[src/rtl/melody_pkg.sv]
// Shared types, FSM encoding and melody ROM contents for the melody sequencer.
package melody_pkg;

  localparam int unsigned NOTE_W  = 7;
  localparam int unsigned DUR_W   = 8;
  localparam int unsigned ENTRY_W = NOTE_W + DUR_W;

  localparam logic [NOTE_W-1:0] NOTE_REST = '0;
  localparam logic [DUR_W-1:0]  DUR_END   = '0;

  localparam logic [2:0] S_IDLE  = 3'd0;
  localparam logic [2:0] S_FETCH = 3'd1;
  localparam logic [2:0] S_LOAD  = 3'd2;
  localparam logic [2:0] S_PLAY  = 3'd3;
  localparam logic [2:0] S_GAP   = 3'd4;

  typedef struct packed {
    logic [NOTE_W-1:0] note;
    logic [DUR_W-1:0]  dur;
  } rom_entry_t;

  // Melody table; any entry not listed reads as an end marker.
  function automatic rom_entry_t rom_lookup(input int unsigned mel, input int unsigned step);
    rom_entry_t e;
    e = '0;
    case (mel)
      0: begin
        case (step)
          0:       e = '{note: 7'd5, dur: 8'd2};
          1:       e = '{note: 7'd0, dur: 8'd1};
          2:       e = '{note: 7'd9, dur: 8'd1};
          default: e = '0;
        endcase
      end
      1: e = '{note: NOTE_W'(step + 1), dur: 8'd1};
      2: begin
        case (step)
          0:       e = '{note: 7'd12, dur: 8'd1};
          1:       e = '{note: 7'd3,  dur: 8'd3};
          default: e = '0;
        endcase
      end
      3: begin
        case (step)
          0:       e = '{note: 7'd127, dur: 8'd2};
          1:       e = '{note: 7'd1,   dur: 8'd1};
          default: e = '0;
        endcase
      end
      default: e = '0;
    endcase
    return e;
  endfunction

endpackage

[src/rtl/melody_rom.sv]
// Synchronous melody ROM, one cycle read latency, addressed by {melody, step}.
module melody_rom
  import melody_pkg::*;
#(
  parameter int unsigned MEL_BITS  = 3,
  parameter int unsigned STEP_BITS = 5
) (
  input  logic                          CLOCK_50,
  input  logic [MEL_BITS+STEP_BITS-1:0] addr,
  output rom_entry_t                    data
);

  always_ff @(posedge CLOCK_50) begin
    data <= rom_lookup(int'(addr[MEL_BITS+STEP_BITS-1:STEP_BITS]), int'(addr[STEP_BITS-1:0]));
  end

endmodule

[src/rtl/melody_sequencer.sv]
// Steps through a melody ROM, driving NOTE's tone select and enable for each note's
// duration with a silent gap between notes; supports start, stop and loop.
module melody_sequencer
  import melody_pkg::*;
#(
  parameter int unsigned TICK_DIV  = 50000,
  parameter int unsigned GAP_CYC   = 1000000,
  parameter int unsigned MEL_BITS  = 3,
  parameter int unsigned STEP_BITS = 5
) (
  input  logic                 CLOCK_50,
  input  logic                 reset,
  input  logic                 start,
  input  logic                 stop,
  input  logic                 loop,
  input  logic [MEL_BITS-1:0]  melody_sel,
  output logic [NOTE_W-1:0]    note_sel,
  output logic                 note_en,
  output logic                 busy,
  output logic                 done,
  output logic [STEP_BITS-1:0] step_idx
);

  localparam int unsigned TICK_W = (TICK_DIV > 1) ? $clog2(TICK_DIV) : 1;
  localparam int unsigned GAP_W  = (GAP_CYC > 1) ? $clog2(GAP_CYC) : 1;
  localparam int unsigned ADDR_W = MEL_BITS + STEP_BITS;

  localparam logic [TICK_W-1:0]    TICK_LAST = TICK_W'(TICK_DIV - 1);
  localparam logic [GAP_W-1:0]     GAP_LAST  = GAP_W'(GAP_CYC - 1);
  localparam logic [STEP_BITS-1:0] STEP_LAST = '1;

  logic [2:0]           state, state_n;
  logic [MEL_BITS-1:0]  mel, mel_n;
  logic [STEP_BITS-1:0] step_n;
  logic [TICK_W-1:0]    tick, tick_n;
  logic [DUR_W-1:0]     dur_cnt, dur_cnt_n;
  logic [DUR_W-1:0]     dur_q, dur_q_n;
  logic [GAP_W-1:0]     gap_cnt, gap_cnt_n;
  logic [NOTE_W-1:0]    note_sel_n;
  logic                 note_en_n, busy_n, done_n;
  logic                 end_seq;
  logic [ADDR_W-1:0]    rom_addr;
  rom_entry_t           rom_q;

  assign rom_addr = {mel, step_idx};

  melody_rom #(
    .MEL_BITS  (MEL_BITS),
    .STEP_BITS (STEP_BITS)
  ) u_rom (
    .CLOCK_50 (CLOCK_50),
    .addr     (rom_addr),
    .data     (rom_q)
  );

  always_ff @(posedge CLOCK_50) begin
    if (reset) begin
      state    <= S_IDLE;
      mel      <= '0;
      step_idx <= '0;
      tick     <= '0;
      dur_cnt  <= '0;
      dur_q    <= '0;
      gap_cnt  <= '0;
      note_sel <= '0;
      note_en  <= 1'b0;
      busy     <= 1'b0;
      done     <= 1'b0;
    end else begin
      state    <= state_n;
      mel      <= mel_n;
      step_idx <= step_n;
      tick     <= tick_n;
      dur_cnt  <= dur_cnt_n;
      dur_q    <= dur_q_n;
      gap_cnt  <= gap_cnt_n;
      note_sel <= note_sel_n;
      note_en  <= note_en_n;
      busy     <= busy_n;
      done     <= done_n;
    end
  end

  // Next-state and next-output logic; outputs are registered from these values.
  always_comb begin
    state_n    = state;
    mel_n      = mel;
    step_n     = step_idx;
    tick_n     = tick;
    dur_cnt_n  = dur_cnt;
    dur_q_n    = dur_q;
    gap_cnt_n  = gap_cnt;
    note_sel_n = note_sel;
    note_en_n  = note_en;
    done_n     = 1'b0;
    end_seq    = 1'b0;

    if (state != S_IDLE && stop) begin
      state_n    = S_IDLE;
      step_n     = '0;
      note_sel_n = '0;
      note_en_n  = 1'b0;
    end else begin
      case (state)
        S_IDLE: begin
          if (start && !stop) begin
            mel_n   = melody_sel;
            step_n  = '0;
            state_n = S_FETCH;
          end
        end
        S_FETCH: state_n = S_LOAD;
        S_LOAD: begin
          if (rom_q.dur != DUR_END) begin
            state_n    = S_PLAY;
            note_sel_n = rom_q.note;
            note_en_n  = (rom_q.note != NOTE_REST);
            dur_q_n    = rom_q.dur;
            tick_n     = '0;
            dur_cnt_n  = '0;
          end else begin
            end_seq = 1'b1;
          end
        end
        S_PLAY: begin
          if (tick == TICK_LAST) begin
            tick_n = '0;
            if (dur_cnt == dur_q - DUR_W'(1)) begin
              state_n    = S_GAP;
              note_sel_n = '0;
              note_en_n  = 1'b0;
              gap_cnt_n  = '0;
            end else begin
              dur_cnt_n = dur_cnt + DUR_W'(1);
            end
          end else begin
            tick_n = tick + TICK_W'(1);
          end
        end
        S_GAP: begin
          if (gap_cnt == GAP_LAST) begin
            if (step_idx == STEP_LAST) begin
              end_seq = 1'b1;
            end else begin
              step_n  = step_idx + STEP_BITS'(1);
              state_n = S_FETCH;
            end
          end else begin
            gap_cnt_n = gap_cnt + GAP_W'(1);
          end
        end
        default: state_n = S_IDLE;
      endcase
    end

    // End of melody: restart when looping, otherwise return to idle with a done pulse.
    if (end_seq) begin
      step_n = '0;
      if (loop) begin
        state_n = S_FETCH;
      end else begin
        state_n = S_IDLE;
        done_n  = 1'b1;
      end
    end

    busy_n = (state_n != S_IDLE);
  end

endmodule

[config.mk]
export PLATFORM = asap7
export DESIGN_NAME = melody_sequencer
export DESIGN_NICKNAME = d
export VERILOG_FILES = /design/src/rtl/melody_pkg.sv /design/src/rtl/melody_rom.sv /design/src/rtl/melody_sequencer.sv
export SDC_FILE = /design/constraint.sdc
export NUM_CORES = 1
export LEC_CHECK = 0
export ABC_CLOCK_PERIOD_IN_PS = 650
export BUFFER_PORTS_ARGS = -buffer_cell BUFx2_ASAP7_75t_R
export CELL_PAD_IN_SITES_DETAIL_PLACEMENT = 1
export CELL_PAD_IN_SITES_GLOBAL_PLACEMENT = 1
export CORE_ASPECT_RATIO = 1.4
export CORE_MARGIN = 1.5
export CORE_UTILIZATION = 46
export CORNER = BC
export DETAILED_ROUTE_END_ITERATION = 7
export PLACE_DENSITY_LB_ADDON = 0.1
export SETUP_SLACK_MARGIN = 5.0
export SYNTH_ARGS = -nofsm -noshare
export SYNTH_HDL_FRONTEND = slang
export SYNTH_HIERARCHICAL = 1
export SYNTH_MINIMUM_KEEP_SIZE = 0
export SYNTH_SLANG_ARGS = --single-unit
[constraint.sdc]
# times in ps, capacitances in fF
create_clock -name CLOCK_50 -period 650 [get_ports CLOCK_50]
set_input_delay 32.5 -clock CLOCK_50 [delete_from_list [all_inputs] [get_ports CLOCK_50]]
set_output_delay 32.5 -clock CLOCK_50 [all_outputs]
set_load 2 [all_outputs]
# Yosys cells after proc, flatten, opt, wreduce, memory -nomap -nowiden
# Index checks and enable logic that the tools add are counted.
# classes
n_addsub	6
eq_ne	21
muxes	43
bitwise_logic	2
reduce_logical	23
# op_table
op	count
20-bit 2-to-1 mux	3
15-bit one-hot mux with 4 select lines	1
20-bit one-hot mux with 2 select lines	1
12-bit one-hot mux with 3 select lines	1
16-bit 2-to-1 mux	2
16-bit one-hot mux with 2 select lines	1
15-bit one-hot mux with 2 select lines	1
3-bit 2-to-1 mux	8
8-bit 2-to-1 mux	3
12-bit one-hot mux with 2 select lines	1
7-bit 2-to-1 mux	3
20-bit by 1-bit adder with 20-bit output (second input constant)	1
20-bit equality test (second input constant)	1
16-bit by 1-bit adder with 16-bit output (second input constant)	1
16-bit equality test (second input constant)	1
2-bit != test (second input constant)	8
8-bit one-hot mux with 2 select lines	1
5-bit 2-to-1 mux	3
3-bit one-hot mux with 5 select lines	1
7-bit one-hot mux with 2 select lines	1
3-bit by 2-bit equality test with 1-bit output (second input constant)	4
5-bit one-hot mux with 2 select lines	1
5-bit AND reduction	2
1-bit 2-to-1 mux	9
other kinds (24)	36
# totals
ff_bits	88
in_bits	8

# Depth between registers and ports, before layout
# Gate-level depths: netlist of the first run.
# logic_depth
depth_word	8
depth_mapped	9
ltp_nobuf	8

# By module
# The synthesis of the first run kept the hierarchy.
# modules_own_cells
mod	instances	cells_per_inst	area_each_um2	seq_area_each_um2
melody_sequencer	1	482	59.822	21.287
melody_rom	1	78	8.748	2.624

# Worst setup path after synthesis of the first run
# No wires, ideal clock.
# synth_timing
path_kind	register to register
start	register gap_cnt[0]
end	register gap_cnt[19]
setup_ps	13.7
arrival_time_ps	242.3
path_slack_ps	394.0
path_stages_with_launch	8
period_less_slack_ps	256.0
path_cell_list	DFFHQNx1 > OR4x2 > OR5x1 > OR3x2 > OR4x1 > OR2x2 > OR3x1 > AOI22x1
# synth_via
elab_chain_len	3
elab_cells_between_ends	6
# synth_lines
item	line_no	source
from (decl)	melody_sequencer.sv:38	logic [GAP_W-1:0] gap_cnt, gap_cnt_n;
from (signal assigned)	melody_sequencer.sv:76	gap_cnt <= gap_cnt_n;
20-bit by 1-bit adder with 20-bit output / 20-bit equality test (equally long branches)	melody_sequencer.sv:149, melody_sequencer.sv:141	
20-bit 2-to-1 mux / 2-bit != test (equally long branches)	n/a	
20-bit one-hot mux with 2 select lines / 5-bit AND reduction (equally long branches)	n/a	
# Parallel ways exist; a longest one is shown, timed or not. The select of a mux whose other input is x is not followed.
# A chain may end at the register's enable or synchronous reset.

# Worst setup path after layout of the first run
# layout_timing
start	register state[2]
end	register dur_cnt[3]
# layout_via
elab_chain_len	4
elab_cells_between_ends	11
# layout_lines
item	line_no	source
from (decl)	melody_sequencer.sv:32	logic [2:0] state, state_n;
from (signal assigned)	melody_sequencer.sv:70	state <= state_n;
branches (longest 4 deep; another with 5-bit AND reduction)	n/a	
to (signal assigned)	melody_sequencer.sv:74	dur_cnt <= dur_cnt_n;
to (decl)	melody_sequencer.sv:36	logic [DUR_W-1:0] dur_cnt, dur_cnt_n;
# Several ways; the timed one is not identified.

==> flow_metrics.env, run 1 <==
export IMPL_whs_ps=2.40
export IMPL_cts_sinks=82
export IMPL_power_internal_mw=0.316
export IMPL_worstPathMaxFanout=17
export IMPL_pwr_share_seq_pct=47.9
export IMPL_cts_root_buf="BUFx4"
export IMPL_final_setup_viol_count=0
export IMPL_max_stage_delay_ps=70
export IMPL_cts_setup_buffers=0
export IMPL_crit_top_cell="OA21x2"
export IMPL_grt_first_pass_wirelength_um=2240
export IMPL_drive_above_1_share_pct=30.0
export IMPL_area_delta_synth_final_pct=7.00
export IMPL_avgSynthCellArea_um2=0.122
export IMPL_tightestPinTransition_ps=170
export IMPL_cellPowerDensity_nw_per_um2=5810
export IMPL_cts_resized=0
export IMPL_yosysMostFrequentCell="DFFHQNx1"
export IMPL_die_area_um2=232
export IMPL_slowest_stage="NAND2x1"
export IMPL_dp_cells=661
export IMPL_combPwrFrac_pct=13.7
export IMPL_crit_arrival_ps=335
export IMPL_drcViolationCount=0
export IMPL_synth_top_cell_by_area="DFFHQNx1"
export IMPL_syn_cell_area_um2=68.6
export IMPL_clock_path_buffers=2
export IMPL_via_per_inst=7.02
export IMPL_r2r_slack_ps=356
export IMPL_ys_ff_latch=82
export IMPL_p_leak_nw=47.7
export IMPL_wl_per_cell_um=1.99
export IMPL_dr_pass1_iters=4
export IMPL_slew_headroom_pct=47.0
export IMPL_grt_max_degree=36
export IMPL_nNetsFinal=577
export IMPL_setup_tns_ps=0
export IMPL_hold_buffers=1
export IMPL_globalplace_congestion=0.536
export IMPL_pin_count=23
export IMPL_crit_chain="INVx1 -> OR3x1 -> NAND2x1 -> AND2x2 -> OA21x2 -> OA21x2"
export IMPL_critPathBufInv=1
export IMPL_fin_worst_skew_ps=5.00
export IMPL_io_buffer_count=22
export IMPL_crit_type="reg2reg"
export IMPL_wl_um=1350
export IMPL_cap_violations=0
export IMPL_ys_warn_count=33
export IMPL_hold_violations=0
export IMPL_path_clk_slew_ps=20
export IMPL_p_switching_mw=0.110
export IMPL_start_util_pct=46.7
export IMPL_p_total_mw=0.426
export IMPL_row_count=53
export IMPL_irDropWorstVdd_v=0.00198
export IMPL_worst_setup_path_start_kind="register"
export IMPL_grt_pass1_vias=4685
export IMPL_cts_max_level=3
export IMPL_final_core_util_pct=50.0
export IMPL_die_w_um=13.3
export IMPL_place_area_um2=70.7
export IMPL_async_reset_ff_share_pct=0
export IMPL_hp_start="melody_sel[2]"
export IMPL_cp_required_ps=691
export IMPL_vias=4776
export IMPL_clkLatencyLatePin_ps=50
export IMPL_status="finished clean"
export IMPL_switching_share_pct=25.8
export IMPL_first_iter_violations=89
export IMPL_endpoint_kind="register"
export IMPL_rsz0062_at_grt="no"
export IMPL_crit_family="simple AND/OR/NAND/NOR gates"
export IMPL_numCtsBuffers=9
export IMPL_synth_top_flop_cell="DFFHQNx1"
export IMPL_hold_class="in2reg"
export IMPL_finalCritPeriodShare_pct=45.2
export IMPL_synth_top_area_share_pct=34.9
export IMPL_dieHeight_um=17.4
export IMPL_fin_crit_ps=294
export IMPL_fmax_mhz=3410
export IMPL_fin_area_um2=73.4
export IMPL_dp_worst_setup_slack_ps=355
export IMPL_synth_cells=560
export IMPL_grtUsageTotal_pct=7.19
export IMPL_synthTopCellsByArea="DFFHQNx1 35%, OA21x2 5.8%, AND3x1 5.0%"
export IMPL_synth_distinct_cells=39
export IMPL_slew_viol_final=0
export IMPL_core_region_area_um2=147
export IMPL_setup_ws_ps=356
export IMPL_synthTopCellsByCount="82 x DFFHQNx1, 76 x INVx1, 39 x AND3x1, 39 x OA21x2, 35 x OR3x1"
export IMPL_overflow=0
export IMPL_yosysSeqAreaShare_pct=34.9
export IMPL_antenna_left=0
export IMPL_crit_start="state[2]$_SDFF_PP0_"
export IMPL_rr_startpoint="state[2]$_SDFF_PP0_"
export IMPL_dpl_hpwl_um=1010
export IMPL_antenna_cells=0
export IMPL_p_clk_share_pct=38.5
export IMPL_final_cells=680
export IMPL_cts_tree="done"
-- metal layers --
layer	wire, um	track usage, %
M2	532	14.8
M5	26	2.04
M7	0	0
M6	0	0
M3	748	16.4
M4	45	1.22
-- kinds of logic (layout without fill, tap and decap cells) --
logic type,after synthesis,count (layout),synth area share (%)
XOR/XNOR,17,17,3.98
other,1,6,0.0638
flip-flops,82,82,34.9
buffers and inverters,108,117,8.85
AND/OR/NAND/NOR,240,240,33.4
AO/OA/AOI/OAI,112,112,18.9
-- power by group through the flow --
| stage | clock, mW | sequential (mW) | combinational, mW |
|---|---|---|---|
| 4_1_cts | 0.165 | 0.204 | 0.0582 |
| 5_1_grt | 0.171 | 0.204 | 0.0610 |
| 2_1_floorplan | 0 | 0.210 | 0.0540 |
| 6_report | 0.164 | 0.204 | 0.0582 |
| 3_5_place_dp | 0 | 0.212 | 0.0579 |
| 3_3_place_gp | 0 | 0.212 | 0.0573 |
-- state kept, by name (all words and copies together) (netlist names) --
register	count
state	3
note_en	1
note_sel	7
busy	1
mel	3
gap_cnt	20
tick	16
done	1
step_idx	5
dur_cnt	8
u_rom/data	9
dur_q	8
-- worst reg2reg max path: cells and delay by family (launching register included) --
| kind | cells | stage delay [ps] |
|---|---|---|
| buf+inv | 1 | 16 |
| compound gates | 2 | 37 |
| simple gates | 3 | 170 |
| flops | 1 | 65 |
-- cells in the final DEF (no fill, tap or decap), drive strengths merged, types with 20 or more instances in the layout --
cell    instances
OR4            26
BUF            38
OR3            44
AND4           22
INV            79
DFFHQN         82
AND3           39
AND2           21
OA21           39
AO21           20
NAND2          34
NOR2           21
-- final cells by class --
type / instances / area, um2
repair buffers: 25 / 1.82
flip-flops and latches: 82 / 23.9
well taps: 106 / 3.09
multi-input cells: 369 / 38.5
inverters: 76 / 3.32
tie cells: 6 / 0.262
clock inverters: 3 / 0.262
clock buffers: 13 / 2.14
fillers: 1024 / 73.5
-- final timing paths --
path | endpoint | depth (start not counted)
hold reg to reg | gap_cnt[3]$_SDFFE_PP0P_ | 1
setup reg to reg | dur_cnt[3]$_SDFFE_PP0P_ | 6
hold / removal | mel[2]$_SDFFE_PP0P_ | 2
setup / recovery | dur_cnt[3]$_SDFFE_PP0P_ | 6
Power figures use the tool's default switching activity.
==> run 2, diff against run 1 <==
--- a/config.mk
+++ b/config.mk
@@ -5,13 +5,13 @@
 export SDC_FILE = /design/constraint.sdc
 export NUM_CORES = 1
 export LEC_CHECK = 0
-export ABC_CLOCK_PERIOD_IN_PS = 650
+export ABC_CLOCK_PERIOD_IN_PS = 250
 export BUFFER_PORTS_ARGS = -buffer_cell BUFx2_ASAP7_75t_R
 export CELL_PAD_IN_SITES_DETAIL_PLACEMENT = 1
 export CELL_PAD_IN_SITES_GLOBAL_PLACEMENT = 1
 export CORE_ASPECT_RATIO = 1.4
 export CORE_MARGIN = 1.5
-export CORE_UTILIZATION = 46
+export CORE_UTILIZATION = 44
 export CORNER = BC
 export DETAILED_ROUTE_END_ITERATION = 7
 export PLACE_DENSITY_LB_ADDON = 0.1
==> constraint.sdc (replaced) <==
# times in ps, capacitances in fF
create_clock -name CLOCK_50 -period 250 [get_ports CLOCK_50]
set_input_delay 12.5 -clock CLOCK_50 [delete_from_list [all_inputs] [get_ports CLOCK_50]]
set_output_delay 12.5 -clock CLOCK_50 [all_outputs]
set_load 2 [all_outputs]
==> run 2 against run 1 <==
  * Worst hold slack better by 0.56 ps
  * Die area increased by 3.6%
  * First-iteration DRC count is 29% higher
  * Power up 140%
  * Largest cell class unchanged
==> flow_metrics.env, run 2 (synthesized netlist as in run 1, its figures left out) <==
export IMPL_status="finished clean"
export IMPL_dpl_hpwl_um=1110
export IMPL_endpoint_kind="register"
export IMPL_final_setup_viol_count=0
export IMPL_finalCritPeriodShare_pct=97.7
export IMPL_pin_count=23
export IMPL_setup_tns_ps=0
export IMPL_crit_arrival_ps=292
export IMPL_cts_max_level=3
export IMPL_fin_worst_skew_ps=3.99
export IMPL_start_util_pct=44.7
export IMPL_drive_above_1_share_pct=38.0
export IMPL_numCtsBuffers=9
export IMPL_dr_pass1_iters=3
export IMPL_power_internal_mw=0.720
export IMPL_first_iter_violations=115
export IMPL_regMostFlops="gap_cnt"
export IMPL_cts_tree="done"
export IMPL_cellPowerDensity_nw_per_um2=12800
export IMPL_drcViolationCount=0
export IMPL_r2r_slack_ps=6
export IMPL_crit_chain="BUFx3 -> XNOR2x2 -> AND3x1 -> OR3x1 -> OR3x1 -> BUFx3 -> OA21x2 -> OA31x2 -> OR3x1"
export IMPL_area_delta_synth_final_pct=15.3
export IMPL_pwr_share_seq_pct=52.0
export IMPL_hold_class="in2reg"
export IMPL_antenna_left=0
export IMPL_crit_top_cell="OR3x1"
export IMPL_antenna_cells=0
export IMPL_overflow=0
export IMPL_clock_path_buffers=2
export IMPL_dieHeight_um=17.8
export IMPL_worst_setup_path_start_kind="register"
export IMPL_whs_ps=2.95
export IMPL_die_w_um=13.6
export IMPL_p_switching_mw=0.291
export IMPL_grt_max_degree=35
export IMPL_irDropWorstVdd_v=0.00454
export IMPL_final_cell_mix="81 x DFFHQNx1, 76 x INVx1, 57 x BUFx3"
export IMPL_grtUsageTotal_pct=7.43
export IMPL_fin_crit_ps=244
export IMPL_vias=5073
export IMPL_slowest_stage="DFFHQNx1"
export IMPL_tightestPinTransition_ps=87.2
export IMPL_wl_per_cell_um=1.93
export IMPL_rsz0062_at_grt="yes"
export IMPL_cts_root_buf="BUFx4"
export IMPL_io_buffer_count=22
export IMPL_hold_violations=0
export IMPL_combPwrFrac_pct=17.4
export IMPL_die_area_um2=241
export IMPL_slew_viol_final=0
export IMPL_wl_um=1450
export IMPL_slew_headroom_pct=72.7
export IMPL_largest_reg_flops=20
export IMPL_cp_required_ps=297
export IMPL_top_regs="gap_cnt x20, tick x16, u_rom/data x9"
export IMPL_grt_pass1_vias=5122
export IMPL_p_leak_nw=56.7
export IMPL_max_stage_delay_ps=51
export IMPL_core_region_area_um2=154
export IMPL_cap_violations=0
export IMPL_switching_share_pct=28.8
export IMPL_crit_type="reg2reg"
export IMPL_row_count=54
export IMPL_fmax_mhz=4090
export IMPL_nNetsFinal=645
export IMPL_grt_first_pass_wirelength_um=2380
export IMPL_p_clk_share_pct=30.6
export IMPL_cts_sinks=82
export IMPL_layout_commonest_cell="DFFHQNx1"
export IMPL_path_clk_slew_ps=21
export IMPL_globalplace_congestion=0.555
export IMPL_worstPathMaxFanout=10
export IMPL_via_per_inst=6.76
export IMPL_clkLatencyLatePin_ps=49
-- run 2: cell count changes in the layout (fill, tap and decap cells not counted), moves of 2 or more --
cell / before / now
BUFx3: 0 / 57
BUFx2: 25 / 32
BUFx6f: 0 / 4
INVx5: 0 / 3
BUFx24: 2 / 0
-- run 2: layer usage --
layer	up-vias	global-route usage, %	wire length, um
M1	2097	-	-
M2	2830	15.0	555
M7	-	0	0
M5	0	1.42	19
M6	0	0	0
M3	122	17.4	821
M4	24	1.65	49
-- run 2: area by class of cell --
class | instances | area [um2]
Timing Repair Buffer | 93 | 7.90
Tap cell | 108 | 3.15
Multi-Input combinational cell | 369 | 38.9
Sequential cell | 82 | 23.9
Clock buffer | 11 | 1.15
Tie cell | 6 | 0.262
Inverter | 76 | 3.32
Clock inverter | 5 | 0.452
Fill cell | 1113 | 74.5
-- run 2: metrics by stage --
step | util (%) | cells | cell area (um2) | setup WS, ps | power [mW]
finish | 51.5 | 750 | 79.0 | 5.67 | 1.01
global route | 51.5 | 750 | 79.0 | 0.0602 | 1.04
CTS | 51.5 | 750 | 79.0 | 5.90 | 1.01
detailed placement | 49.7 | 722 | 76.4 | 5.73 | 0.717
global placement | 49.7 | 722 | 76.4 | 9.65 | 0.715
floorplan | - | 565 | 69.0 | -0.545 | 0.687
-- run 2: worst paths after layout --
kind | from | end | depth (start not counted)
worst max register to register | dur_q[2]$_SDFFE_PP0P_ | busy$_SDFF_PP0_ | 9
worst min-delay path | loop | done$_SDFF_PP0_ | 5
worst max-delay path | dur_q[2]$_SDFFE_PP0P_ | busy$_SDFF_PP0_ | 9
worst min register to register | gap_cnt[10]$_SDFFE_PP0P_ | gap_cnt[10]$_SDFFE_PP0P_ | 1
-- run 2: critical path: cells and delay by family, from the launching register on --
family | cells | cell delay, ps
buffers and inverters | 2 | 34
AOI/OAI and AO/OA | 2 | 47
DFF | 1 | 51
xor gates and xnor gates | 1 | 26
and+or+nand+nor | 4 | 82
-- run 2: power groups by stage --
stage | Clock, mW | Combinational (mW) | Sequential [mW]
after CTS | 0.312 | 0.176 | 0.526
after detailed placement | 0 | 0.171 | 0.546
after global placement | 0 | 0.170 | 0.546
final | 0.309 | 0.176 | 0.526
after floorplan | 0 | 0.140 | 0.546
after global routing | 0.326 | 0.184 | 0.527
-- run 2: repair_timing --
item,CTS,global route
hold buffers,10,0
pin swaps,4,5
endpoints found under the setup margin,1,6
setup buffers,2,0
endpoints found under the hold margin,12,0
gates resized for setup,1,0
cloned,0,0
==> run 3, diff against run 2 <==
--- a/config.mk
+++ b/config.mk
@@ -7,6 +7,7 @@
 export LEC_CHECK = 0
 export ABC_CLOCK_PERIOD_IN_PS = 250
 export BUFFER_PORTS_ARGS = -buffer_cell BUFx2_ASAP7_75t_R
+export CAP_MARGIN = 5
 export CELL_PAD_IN_SITES_DETAIL_PLACEMENT = 1
 export CELL_PAD_IN_SITES_GLOBAL_PLACEMENT = 1
 export CORE_ASPECT_RATIO = 1.4
@@ -14,7 +15,7 @@
 export CORE_UTILIZATION = 44
 export CORNER = BC
 export DETAILED_ROUTE_END_ITERATION = 7
-export PLACE_DENSITY_LB_ADDON = 0.1
+export PLACE_DENSITY = 0.8
 export SETUP_SLACK_MARGIN = 5.0
 export SYNTH_ARGS = -nofsm -noshare
 export SYNTH_HDL_FRONTEND = slang
==> run 3 against run 2 <==
  * Critical path depth stayed put
  * Wire length fell by 0.83%
  * Via count rose by 2.3%
  * Power grew 5.8%
  * Core utilization fell by 0.086 points
  * Final area fell by 0.17%
==> flow_metrics.env, run 3 (synthesized netlist as in run 1, its figures left out) <==
export IMPL_status="finished clean"
export IMPL_overflow=0
export IMPL_rr_startpoint="gap_cnt[10]$_SDFFE_PP0P_"
export IMPL_clkLatencyLatePin_ps=50
export IMPL_worstPathMaxFanout=9
export IMPL_dr_pass1_iters=3
export IMPL_dr_wl_m3_um=831
export IMPL_antenna_left=0
export IMPL_globalplace_congestion=0.531
export IMPL_final_cell_mix="81 x DFFHQNx1, 76 x INVx1, 54 x BUFx3"
export IMPL_wl_um=1430
export IMPL_area_delta_synth_final_pct=15.1
export IMPL_io_buffer_count=22
export IMPL_max_stage_delay_ps=47
export IMPL_dieHeight_um=17.8
export IMPL_cp_required_ps=288
export IMPL_slowest_stage="DFFHQNx1"
export IMPL_drive_above_1_share_pct=37.5
export IMPL_grtUsageTotal_pct=7.33
export IMPL_nNetsFinal=641
export IMPL_power_internal_mw=0.782
export IMPL_first_iter_violations=111
export IMPL_numCtsBuffers=9
export IMPL_cellPowerDensity_nw_per_um2=13600
export IMPL_crit_type="reg2reg"
export IMPL_row_count=54
export IMPL_pwr_share_seq_pct=49.2
export IMPL_pin_count=23
export IMPL_slew_headroom_pct=72.4
export IMPL_switching_share_pct=26.9
export IMPL_vias=5188
export IMPL_final_core_util_pct=51.4
export IMPL_whs_ps=3.10
export IMPL_grt_max_degree=35
export IMPL_fmax_mhz=4120
export IMPL_dp_worst_setup_slack_ps=5.06
export IMPL_r2r_slack_ps=7
export IMPL_hold_class="in2reg"
export IMPL_cts_root_buf="BUFx4"
export IMPL_cts_sinks=82
export IMPL_regMostFlops="gap_cnt"
export IMPL_hold_violations=0
export IMPL_final_setup_viol_count=0
export IMPL_top_layer_used="M5"
export IMPL_drcViolationCount=0
export IMPL_hold_end="state[2]$_SDFF_PP0_"
export IMPL_p_clk_share_pct=35.0
export IMPL_m4_length_um=61
export IMPL_combPwrFrac_pct=15.8
export IMPL_p_switching_mw=0.287
export IMPL_routedLengthm2_um=517
export IMPL_wl_per_cell_um=1.92
export IMPL_crit_chain="BUFx3 -> NAND2x1 -> OR5x1 -> NOR3x2 -> OR4x1 -> OA31x2 -> BUFx6f -> OR3x1 -> AOI22x1"
export IMPL_rsz0062_at_grt="yes"
export IMPL_dpl_hpwl_um=1110
export IMPL_setup_tns_ps=0
export IMPL_crit_arrival_ps=281
export IMPL_hp_start="reset"
export IMPL_fin_crit_ps=243
export IMPL_top_regs="gap_cnt x20, tick x16, u_rom/data x9"
export IMPL_cts_tree="done"
export IMPL_antenna_cells=0
export IMPL_tightestPinTransition_ps=88.4
export IMPL_grt_first_pass_wirelength_um=2340
export IMPL_largest_reg_flops=20
export IMPL_start_util_pct=44.7
export IMPL_worstReg2RegEnd="gap_cnt[19]$_SDFFE_PP0P_"
export IMPL_grt_pass1_vias=5068
export IMPL_die_area_um2=241
export IMPL_place_area_um2=75.7
export IMPL_endpoint_kind="register"
export IMPL_path_clk_slew_ps=22
export IMPL_finalCritPeriodShare_pct=97.2
export IMPL_cts_max_level=3
export IMPL_worst_setup_path_start_kind="register"
export IMPL_cap_violations=0
export IMPL_cts_resized=0
export IMPL_core_region_area_um2=154
export IMPL_fin_area_um2=78.9
export IMPL_die_w_um=13.6
export IMPL_layout_commonest_cell="DFFHQNx1"
export IMPL_fin_worst_skew_ps=4.48
export IMPL_setup_ws_ps=7.08
export IMPL_min_path_cells=3
export IMPL_clock_path_buffers=2
export IMPL_rr_worst_depth=9
export IMPL_slew_viol_final=0
export IMPL_p_leak_nw=56.5
export IMPL_irDropWorstVdd_v=0.00525
export IMPL_via_per_inst=6.95
==> run 3: cell count changes in the layout (fill, tap and decap cells not counted), sizes merged <==
cell | previous run | this run
INV | 81 | 79
BUF | 104 | 102
==> run 3: final cells by class <==
type / instances / area [um2]
Fill cell: 1093 / 74.6
Multi-Input combinational cell: 369 / 38.7
Sequential cell: 82 / 23.9
Timing Repair Buffer: 89 / 7.49
Inverter: 76 / 3.32
Tap cell: 108 / 3.15
Clock buffer: 13 / 1.74
Clock inverter: 3 / 0.321
Tie cell: 6 / 0.262
==> run 3: what timing repair did <==
action                                  4_1_cts  5_1_grt
setup buffers                                 1        4
hold endpoints to repair                     12        0
endpoints found under the setup margin        1        3
hold buffers                                 10        0
pin swaps                                     1        2
==> run 3: through the flow <==
step / std cells / total power [mW]
floorplan: 565 / 0.687
global placement: 715 / 0.709
detailed placement: 715 / 0.711
CTS: 742 / 1.07
global route: 746 / 1.10
finish: 746 / 1.07
==> run 3: worst max-delay path: cells and delay by family, from the launching register on <==
| family | cells | cell delay, ps |
|---|---|---|
| AO/OA/AOI/OAI | 2 | 38 |
| AND/OR/NAND/NOR | 5 | 106 |
| buffers and inverters | 2 | 36 |
| flip-flops | 1 | 47 |
==> run 3: worst max path at each step <==
stage | slack [ps] | cells past startpoint | start | endpoint
2_1_floorplan | -0.5 | 7 | gap_cnt[0]$_SDFFE_PP0P_ | gap_cnt[19]$_SDFFE_PP0P_
3_3_place_gp | 7 | 8 | dur_q[2]$_SDFFE_PP0P_ | gap_cnt[15]$_SDFFE_PP0P_
3_5_place_dp | 5 | 7 | gap_cnt[0]$_SDFFE_PP0P_ | gap_cnt[19]$_SDFFE_PP0P_
4_1_cts | 6 | 7 | gap_cnt[10]$_SDFFE_PP0P_ | gap_cnt[19]$_SDFFE_PP0P_
5_1_grt | 0.7 | 8 | dur_q[2]$_SDFFE_PP0P_ | gap_cnt[19]$_SDFFE_PP0P_
6_report | 7 | 9 | gap_cnt[10]$_SDFFE_PP0P_ | gap_cnt[19]$_SDFFE_PP0P_
==> run 3: per-layer routing <==
metal	track usage (%)	vias to the layer above
M1	-	2089
M2	14.7	2876
M3	17.0	187
M4	1.70	36
M5	1.58	0
M6	0	0
M7	0	-
==> run 3: power groups by stage <==
stage	combinational (mW)	sequential, mW	clock (mW)
floorplan	0.140	0.546	0
global placement	0.163	0.546	0
detailed placement	0.165	0.547	0
CTS	0.169	0.527	0.376
global route	0.177	0.527	0.391
finish	0.169	0.526	0.374
